===== config.mk =====
export PLATFORM = ihp-sg13g2
export DESIGN_NAME = module_display_scan_flat
export DESIGN_NICKNAME = d
export VERILOG_FILES = /design/src/rtl/module_display_scan_if.sv /design/src/rtl/module_display_scan.sv /design/src/flat_wrapper.sv
export SDC_FILE = /design/constraint.sdc
export NUM_CORES = 1
export LEC_CHECK = 0
export ABC_AREA = 1
export BUFFER_PORTS_ARGS = -buffer_cell sg13g2_buf_4
export CORE_ASPECT_RATIO = 0.75
export CORE_MARGIN = 20
export CORE_UTILIZATION = 40
export CTS_BUF_LIST = sg13g2_buf_4
export DETAILED_ROUTE_END_ITERATION = 10
export GPL_ROUTABILITY_DRIVEN = 0
export PLACE_DENSITY = 0.56
export SYNTH_ARGS = -nofsm -noshare
export SYNTH_HDL_FRONTEND = slang
export SYNTH_SLANG_ARGS = --single-unit
export TNS_END_PERCENT = 1

===== constraint.sdc =====
create_clock -name clk -period 2.2 [get_ports clk]
set_input_delay 0.33 -clock clk [delete_from_list [all_inputs] [get_ports clk]]
set_output_delay 0.33 -clock clk [all_outputs]
set_load 0.1 [all_outputs]

===== src/rtl/module_display_scan_if.sv =====
`default_nettype none
// ============================================================================
//  Module      : module_display_scan_if
//  Description : Load/display bundle for the 8-digit 7-segment scan controller.
//                The slave side belongs to the scan controller. The master side
//                belongs to whatever drives the value and reads the display pins.
//  Revision    : 1.0  initial release
// ============================================================================
interface module_display_scan_if;
  logic [31:0] data_i;
  logic [7:0]  dp_i;
  logic [7:0]  en_i;
  logic        load_i;
  logic        pending_o;
  logic        frame_o;
  logic [7:0]  seg;
  logic [7:0]  an;

  modport slave (
    input  data_i, dp_i, en_i, load_i,
    output pending_o, frame_o, seg, an
  );

  modport master (
    output data_i, dp_i, en_i, load_i,
    input  pending_o, frame_o, seg, an
  );
endinterface
`default_nettype wire


===== src/rtl/module_display_scan.sv =====
`default_nettype none
// ============================================================================
//  Module      : module_display_scan (+ module_deco_7seg)
//  Description : Time-multiplexed scan controller for an 8-digit common-anode
//                7-segment display. New values are staged and are promoted
//                only at a frame boundary, so the display never tears.
//  Revision    : 1.0  initial release
// ============================================================================

// Hex nibble to active-low segments {g,f,e,d,c,b,a}
module module_deco_7seg (
  input  wire logic [3:0] nibble_i,
  output logic      [6:0] seg_o
);
  // Pure lookup; a lit segment is driven low
  always_comb begin
    seg_o = 7'h7F;
    case (nibble_i)
      4'h0: seg_o = 7'h40;
      4'h1: seg_o = 7'h79;
      4'h2: seg_o = 7'h24;
      4'h3: seg_o = 7'h30;
      4'h4: seg_o = 7'h19;
      4'h5: seg_o = 7'h12;
      4'h6: seg_o = 7'h02;
      4'h7: seg_o = 7'h78;
      4'h8: seg_o = 7'h00;
      4'h9: seg_o = 7'h10;
      4'hA: seg_o = 7'h08;
      4'hB: seg_o = 7'h03;
      4'hC: seg_o = 7'h46;
      4'hD: seg_o = 7'h21;
      4'hE: seg_o = 7'h06;
      4'hF: seg_o = 7'h0E;
      default: seg_o = 7'h7F;
    endcase
  end
endmodule

module module_display_scan #(
  parameter int SLOT_CYC  = 12500,
  parameter int BLANK_CYC = 64
) (
  input  wire logic             clk,
  input  wire logic             rst_n,
  module_display_scan_if.slave  bus
);
  localparam int              CW           = $clog2(SLOT_CYC);
  localparam logic [CW-1:0]   C_CNT_LAST   = CW'(SLOT_CYC - 1);
  localparam logic [CW-1:0]   C_BLANK_LAST = CW'(BLANK_CYC - 1);

  typedef enum logic [0:0] {
    S_BLANK = 1'b0,
    S_SHOW  = 1'b1
  } state_t;

  state_t        state_q, state_d;
  logic [CW-1:0] cnt_q, cnt_d;
  logic [2:0]    digit_q, digit_d;
  logic [31:0]   act_data_q, act_data_d, pend_data_q, pend_data_d;
  logic [7:0]    act_dp_q, act_dp_d, pend_dp_q, pend_dp_d;
  logic [7:0]    act_en_q, act_en_d, pend_en_q, pend_en_d;
  logic          pending_q, pending_d;
  logic          frame_q, frame_d;
  logic [7:0]    seg_q, seg_d;
  logic [7:0]    an_q, an_d;

  logic          slot_last;
  logic          frame_wrap;
  logic [3:0]    nibble;
  logic [6:0]    deco_seg;

  assign slot_last  = (cnt_q == C_CNT_LAST);
  assign frame_wrap = slot_last && (digit_q == 3'd7);
  assign nibble     = act_data_q[{digit_q, 2'b00} +: 4];

  module_deco_7seg u_deco (
    .nibble_i (nibble),
    .seg_o    (deco_seg)
  );

  // Slot timing, blank/show sequencing and digit stepping
  always_comb begin
    cnt_d   = slot_last ? '0 : cnt_q + CW'(1);
    digit_d = slot_last ? digit_q + 3'd1 : digit_q;
    state_d = state_q;
    case (state_q)
      S_BLANK: if (cnt_q == C_BLANK_LAST) state_d = S_SHOW;
      S_SHOW:  if (slot_last)             state_d = S_BLANK;
      default: state_d = S_BLANK;
    endcase
  end

  // Staging: loads land in pending; the frame boundary promotes pending to
  // active, and a load coinciding with the boundary goes straight to active.
  always_comb begin
    pend_data_d = pend_data_q;
    pend_dp_d   = pend_dp_q;
    pend_en_d   = pend_en_q;
    pending_d   = pending_q;
    act_data_d  = act_data_q;
    act_dp_d    = act_dp_q;
    act_en_d    = act_en_q;
    if (frame_wrap) begin
      pending_d = 1'b0;
      if (bus.load_i) begin
        act_data_d = bus.data_i;
        act_dp_d   = bus.dp_i;
        act_en_d   = bus.en_i;
      end else if (pending_q) begin
        act_data_d = pend_data_q;
        act_dp_d   = pend_dp_q;
        act_en_d   = pend_en_q;
      end
    end else if (bus.load_i) begin
      pend_data_d = bus.data_i;
      pend_dp_d   = bus.dp_i;
      pend_en_d   = bus.en_i;
      pending_d   = 1'b1;
    end
  end

  // Pin values for the current slot position; registered one cycle later
  always_comb begin
    frame_d = frame_wrap;
    an_d    = 8'hFF;
    seg_d   = 8'hFF;
    if (state_q == S_SHOW && act_en_q[digit_q]) begin
      an_d  = ~(8'h01 << digit_q);
      seg_d = {~act_dp_q[digit_q], deco_seg};
    end
  end

  // All state and registered pins; reset blanks the display immediately
  always_ff @(posedge clk or negedge rst_n) begin
    if (!rst_n) begin
      state_q     <= S_BLANK;
      cnt_q       <= '0;
      digit_q     <= 3'd0;
      act_data_q  <= '0;
      act_dp_q    <= '0;
      act_en_q    <= '0;
      pend_data_q <= '0;
      pend_dp_q   <= '0;
      pend_en_q   <= '0;
      pending_q   <= 1'b0;
      frame_q     <= 1'b0;
      seg_q       <= 8'hFF;
      an_q        <= 8'hFF;
    end else begin
      state_q     <= state_d;
      cnt_q       <= cnt_d;
      digit_q     <= digit_d;
      act_data_q  <= act_data_d;
      act_dp_q    <= act_dp_d;
      act_en_q    <= act_en_d;
      pend_data_q <= pend_data_d;
      pend_dp_q   <= pend_dp_d;
      pend_en_q   <= pend_en_d;
      pending_q   <= pending_d;
      frame_q     <= frame_d;
      seg_q       <= seg_d;
      an_q        <= an_d;
    end
  end

  assign bus.pending_o = pending_q;
  assign bus.frame_o   = frame_q;
  assign bus.seg       = seg_q;
  assign bus.an        = an_q;
endmodule
`default_nettype wire


===== src/flat_wrapper.sv =====
// flat-port wrapper written by rule: the top's interface ports become plain ports
module module_display_scan_flat 
#(
  parameter int SLOT_CYC  = 12500,
  parameter int BLANK_CYC = 64
)
  (clk, rst_n, bus_data_i, bus_dp_i, bus_en_i, bus_load_i, bus_pending_o, bus_frame_o, bus_seg, bus_an);
  module_display_scan_if bus_i ();
  input  wire logic clk;
  input  wire logic rst_n;
  input wire logic [$bits(bus_i.data_i)-1:0] bus_data_i;
  input wire logic [$bits(bus_i.dp_i)-1:0] bus_dp_i;
  input wire logic [$bits(bus_i.en_i)-1:0] bus_en_i;
  input wire logic [$bits(bus_i.load_i)-1:0] bus_load_i;
  output wire logic [$bits(bus_i.pending_o)-1:0] bus_pending_o;
  output wire logic [$bits(bus_i.frame_o)-1:0] bus_frame_o;
  output wire logic [$bits(bus_i.seg)-1:0] bus_seg;
  output wire logic [$bits(bus_i.an)-1:0] bus_an;
  assign bus_i.data_i = bus_data_i;
  assign bus_i.dp_i = bus_dp_i;
  assign bus_i.en_i = bus_en_i;
  assign bus_i.load_i = bus_load_i;
  assign bus_pending_o = bus_i.pending_o;
  assign bus_frame_o = bus_i.frame_o;
  assign bus_seg = bus_i.seg;
  assign bus_an = bus_i.an;
  module_display_scan #(.SLOT_CYC(SLOT_CYC), .BLANK_CYC(BLANK_CYC)) u_core (.clk(clk), .rst_n(rst_n), .bus(bus_i));
endmodule

**Word-level counts from Yosys, hierarchy flattened**

Memories as Yosys holds them, arrays and structs flattened.
Index checks and enable logic that the tools add are counted.

- Register bits after elaboration: 132
- Memory bits (read-only): 112
- Input bits: 51
- Logic and storage cells: 50
- Memories kept: 1

- Add/subtract/negate cells: 2
- Magnitude comparators: 1
- Equal/unequal tests: 3
- Shifts and indexed selects: 2
- Multiplexer cells: 18
- Bitwise gates (word level): 4
- Reductions and logical operators: 6

Memory list:

| name | words | bits a word | rd ports | clocked after memory_dff | write ports | RTL line | source |
|---|---|---|---|---|---|---|---|
| (no name shown) | 16 | 7 | 1 | 0 | 0 | module_display_scan.sv:18 | `case (nibble_i)` |

Operators with widths:

| operator | count |
|---|---|
| $mux 32 | 2 |
| $mux 8 | 6 |
| $shiftx 32x6->4 | 1 |
| $add 14x1->14 const B | 1 |
| $eq 14x14->1 const B | 1 |
| $eq 14x6->1 const B | 1 |
| $mux 14 | 1 |
| $not 8->8 | 1 |
| $shl 1x3->8 const A | 1 |
| $bmux 1 s3 | 2 |
| $mux 1 | 6 |
| $lt 3x4->1 const B | 1 |
| $reduce_and 2->1 | 2 |
| $reduce_bool 2->1 | 2 |
| $add 3x1->3 const B | 1 |
| $eq 3x3->1 const B | 1 |
| $not 1->1 | 3 |
| $logic_and 1x1->1 | 2 |
| $pmux 1 s2 | 1 |

**Longest topological paths before layout**

- Word-level depth: 4
- Mapped depth: 13
- Depth with buffers taken out: 13

**Cells and area by module**

A second synthesis with hierarchy kept.

- Cells, all modules: 716
- Area total of the unflattened synthesis: 11463.1 um^2

By module, submodules not included:

| module | times used | cells each | area an instance (um^2) |
|---|---|---|---|
| module_display_scan | 1 | 679 | 11143.8 |
| module_deco_7seg | 1 | 37 | 319.3 |

**Worst setup path after synthesis**

OpenSTA, ideal clock, no wires.

- Path kind: reg-to-reg
- Start point: register u_core.cnt_q[0]
- End point: register u_core.act_data_q[10]
- Arrival time: 1128 ps
- Data required time: 2072 ps
- Setup slack: 944 ps
- Stages on the path, launching flop included: 12
- Period minus slack after synthesis: 1256 ps
- Cells stage by stage: dfrbpq_1 nand2_2 nor4_1 nand2_2 inv_4 nand2_2 inv_2 o21ai_1 buf_4 buf_8 buf_8 o21ai_1

- Cells in the longest elaborated chain, start to end: 3

Ends and longest elaborated chain:

| item | RTL line | source |
|---|---|---|
| start, declared | module_display_scan.sv:58 | `logic [CW-1:0] cnt_q, cnt_d;` |
| start signal, assigned | module_display_scan.sv:152 | `cnt_q <= cnt_d;` |
| $eq 14x14->1 | module_display_scan.sv:73 | `assign slot_last = (cnt_q == C_CNT_LAST);` |
| $logic_and 1x1->1 | module_display_scan.sv:74 | `assign frame_wrap = slot_last && (digit_q == 3'd7);` |
| $reduce_and 2->1 (no source line) | - |  |
| end signal, assigned | module_display_scan.sv:154 | `act_data_q <= act_data_d;` |
| end, declared | module_display_scan.sv:60 | `logic [31:0] act_data_q, act_data_d, pend_data_q, pend_data_d;` |

Every way passes these cells.
A chain may end at the register's enable or synchronous reset.

**Worst setup path in the final report**

- Start point: register u_core.cnt_q[0]
- End point: register u_core.pend_data_q[17]

- Cells in the longest elaborated chain, start to end: 4

Ends and longest elaborated chain:

| item | RTL line | source |
|---|---|---|
| $eq 14x14->1 | module_display_scan.sv:73 |  |
| $logic_and 1x1->1 | module_display_scan.sv:74 |  |
| $not 1->1 (no source line) | - |  |
| $reduce_and 2->1 (no source line) | - |  |
| end signal, assigned | module_display_scan.sv:157 | `pend_data_q <= pend_data_d;` |
| end, declared | module_display_scan.sv:60 |  |

Every way passes these cells.

==> key figures <==
Route
  – Total Wirelength: 20.8 mm
  – Pre-antenna DRT Iters: 4
  – DR WL/cell: ~26 um
  – # DRC: 0
  – Via count: 4,737
  – Routed Antenna Nets: 0
  – Vias per cell: roughly 6
  – Drt initial violations: 151

STA
  – Sum Neg Setup Slack: 0 ps
  – F_max: between 0.5 and 0.6 GHz
  – Slew at the pin closest to its max-slew limit: around 370 ps
  – Tmin final: ~1700 ps
  – RSZ-0062 raised after global routing: no
  – Fin Clk Skew: around 14 ps
  – Slew headroom: between 80% and 90%
  – Count of final hold-check violations: 0
  – Final setup viols: 0
  – Max-fanout violation count: 1
  – Fin worst setup slack: around 520 ps
  – Period utilization: about 76%
  – Pins over their slew limit: 0

Synthesis
  – Most common cell in the synthesized netlist: dfrbpq_1
  – Cell variety after synth: 30
  – Netlist Area Pre-Place: 11,300 um2
  – Post-synth top area cell: dfrbpq_1
  – Yosys warns: 1
  – Mean Syn Cell Area: around 18 um2
  – FF+latch count, synth: ~130
  – Top_reg_cell synth: dfrbpq_1
  – Top post-synthesis cells by count: 132 x dfrbpq_1, 105 x o21ai_1, 99 x nand2_1
  – Cells after synthesis: about 640
  – Register area share after synthesis: between 50% and 60%
  – Synth top area share: between 50% and 60%
  – Synth top area cells: dfrbpq_1 57%, o21ai_1 8.4%, mux2_1 7.7%
  – Syn_nets: 690

Setup path
  – Slowest stage cell on the critical path: dfrbpq_1
  – WP buf/inv: 3
  – Startpoint type of the worst setup path: flop
  – Most common cell on crit path: nand2_2
  – WS Path Type: reg2reg
  – Crit path cell chain: nand2_2 -> nor4_1 -> nand2_2 -> inv_4 -> nand2_2 -> nand2_1 -> buf_8 -> buf_2 -> mux2_1
  – CP peak stage delay: around 230 ps
  – Crit Path Max Fanout: 8
  – Critical path endpoint category: flop
  – CP Data Required Time: 2460 ps
  – CP arrival: roughly 2000 ps
  – Crit-path leading delay family: simple AND/OR/NAND/NOR gates

Power
  – Leakage: ~940 nW
  – Peak VDD IR: 9.34 mV
  – Combinational share of power: between 5 and 6%
  – Power Density: approximately 380 nW/um2
  – Switching Fraction: between 10% and 20%
  – Internal power: around 4.3 mW
  – Clock power share: between 20% and 30%
  – Net Sw Power: 0.769 mW
  – Sequential Power Share: 66.1%

Global routing
  – Largest net degree at the start of global routing: 17
  – Antenna violations before repair: 0
  – Global route overflow: 0
  – Vias in the first global route: 5,143
  – First-pass GRT wire length: 32.8 mm
  – GRT Total Usage: 6.55%

Floorplanning
  – Die Y: approximately 190 um
  – I/O Pins: 69
  – Initial Utilization: around two fifths
  – Core area: around 27,000 um2
  – Die W: roughly 230 um
  – Num rows: 37
  – Well-Tap Cells: 0
  – Die area: around 44,000 um2

Job
  – Maxcap violations: 0

Clocking
  – Post-CTS sizing: 0
  – CTS tree: done
  – H-tree depth: 5
  – Clk slew on worst S/H paths: 50 ps
  – Clock root cell: buf_4
  – Clock Latency Late Sink: 390 ps
  – Clock sinks: roughly 130
  – Post-CTS Setup Inserts: 0
  – Max Root-Sink Buffers: 3
  – CTS Hold Buffers Added: 0
  – Clock buffer count from CTS: between 40 and 50

Run status
  – Status: finished, violations left
  – Failing checks: fanout limit

Finish
  – Antenna diodes: 0
  – Layout cell share with drive strength beyond 1: 17.9%
  – Nets: approximately 850
  – Area growth syn-to-layout: 16.2%

Placement
  – Setup slack at placement: 541 ps
  – HPWL after detailed placement: between 15 and 20 mm
  – PortBufs: 68

Worst hold path
  – Worst Hold Class: in2reg
-- power groups by stage --
stage          Clock, mW  Sequential, mW  Combinational [mW]
2_1_floorplan          0            3.36               0.144
3_3_place_gp           0            3.36               0.265
3_5_place_dp           0            3.37               0.269
4_1_cts             1.46            3.33               0.270
5_1_grt             1.58            3.34               0.293
6_report            1.44            3.33               0.267
-- placed cells by master (no fill, tap or decap) --
cell and count:
inv_2 8, inv_4 1, buf_2 4, inv_1 46, buf_1 61, mux2_1 48
buf_4 118, a21oi_1 16, o21ai_1 105, buf_8 1, nand2b_1 51, a221oi_1 2
nor2b_1 10, nor3_2 3, and2_1 1, nand3_1 11, nand2_2 5, xnor2_1 5
xor2_1 1, and3_1 1, nor4_1 2, dfrbpq_1 132, a21oi_2 1, nand2_1 99
a21o_1 1, nand4_1 7, nor2_2 2, nor3_1 11, nor2_1 39, a22oi_1 5
-- layout make-up --
cell class | instances | area, um2
clock buffers | 49 | 711
fillers | 1587 | 14000
inverters | 51 | 298
flip-flops and latches | 132 | 6470
clock inverters | 4 | 21.8
multi-input cells | 426 | 4170
repair buffers | 135 | 1500
-- state kept, by name, summed over array words and instances (netlist names) --
register              count
u_core.act_data_q        32
u_core.digit_q            3
u_core.bus.an             8
u_core.state_q            1
u_core.pend_data_q       32
u_core.pend_en_q          8
u_core.bus.seg            8
u_core.act_dp_q           8
u_core.bus.pending_o      1
u_core.act_en_q           8
u_core.bus.frame_o        1
u_core.pend_dp_q          8
u_core.cnt_q             14
-- worst reg2reg max path, delay by kind of cell, from the launching register on --
kind	cells	stage delay, ps
buf+inv	3	400
flops	1	230
mux	1	190
simple gates	5	740
-- layer usage --
| layer | GRT usage [%] | part of all wire [%] | vias up | wire length, um |
|---|---|---|---|---|
| Metal3 | 12.0 | 50 | 28 | 10400 |
| Metal1 | - | - | 2536 | - |
| Metal4 | 0 | 0.43 | 0 | 90 |
| Metal2 | 14.5 | 49 | 2173 | 10300 |
| Metal5 | 0 | 0 | - | 0 |
-- through the flow --
| step | area, um2 | utilization (%) | hold WS (ps) | instances | total power, mW |
|---|---|---|---|---|---|
| floorplan | 11300 | - | 265 | 639 | 3.50 |
| global placement | 12400 | 45.8 | 282 | 744 | 3.63 |
| detailed placement | 12400 | 45.8 | 281 | 744 | 3.63 |
| CTS | 13200 | 48.5 | 110 | 797 | 5.07 |
| global route | 13200 | 48.5 | 70.7 | 797 | 5.21 |
| finish | 13200 | 48.5 | 134 | 797 | 5.04 |
-- final timing paths --
check | startpoint | to | slack, ps | depth (start not counted)
worst max-delay path | u_core.cnt_q[0] | u_core.pend_data_q[17] | 520 | 9
worst min-delay path | bus_data_i[7] | u_core.pend_data_q[7] | 130 | 2
worst max register to register | u_core.cnt_q[0] | u_core.pend_data_q[17] | 520 | 9
worst min register to register | u_core.cnt_q[8] | u_core.cnt_q[8] | 290 | 1
max in group asynchronous | rst_n | u_core.act_data_q[9] | 1440 | 4
min in group asynchronous | rst_n | u_core.pend_en_q[3] | 300 | 2
-- cell families (layout without fill, tap and decap cells) --
group / after synthesis / after routing / share of synthesized area, %
AOI/OAI and AO/OA: 130 / 130 / 10.7
buffers and inverters: 81 / 239 / 6.15
and+or+nand+nor: 242 / 242 / 17.6
DFF: 132 / 132 / 57.1
muxes: 48 / 48 / 7.69
xor gates and xnor gates: 6 / 6 / 0.769
Power figures use the tool's default switching activity.
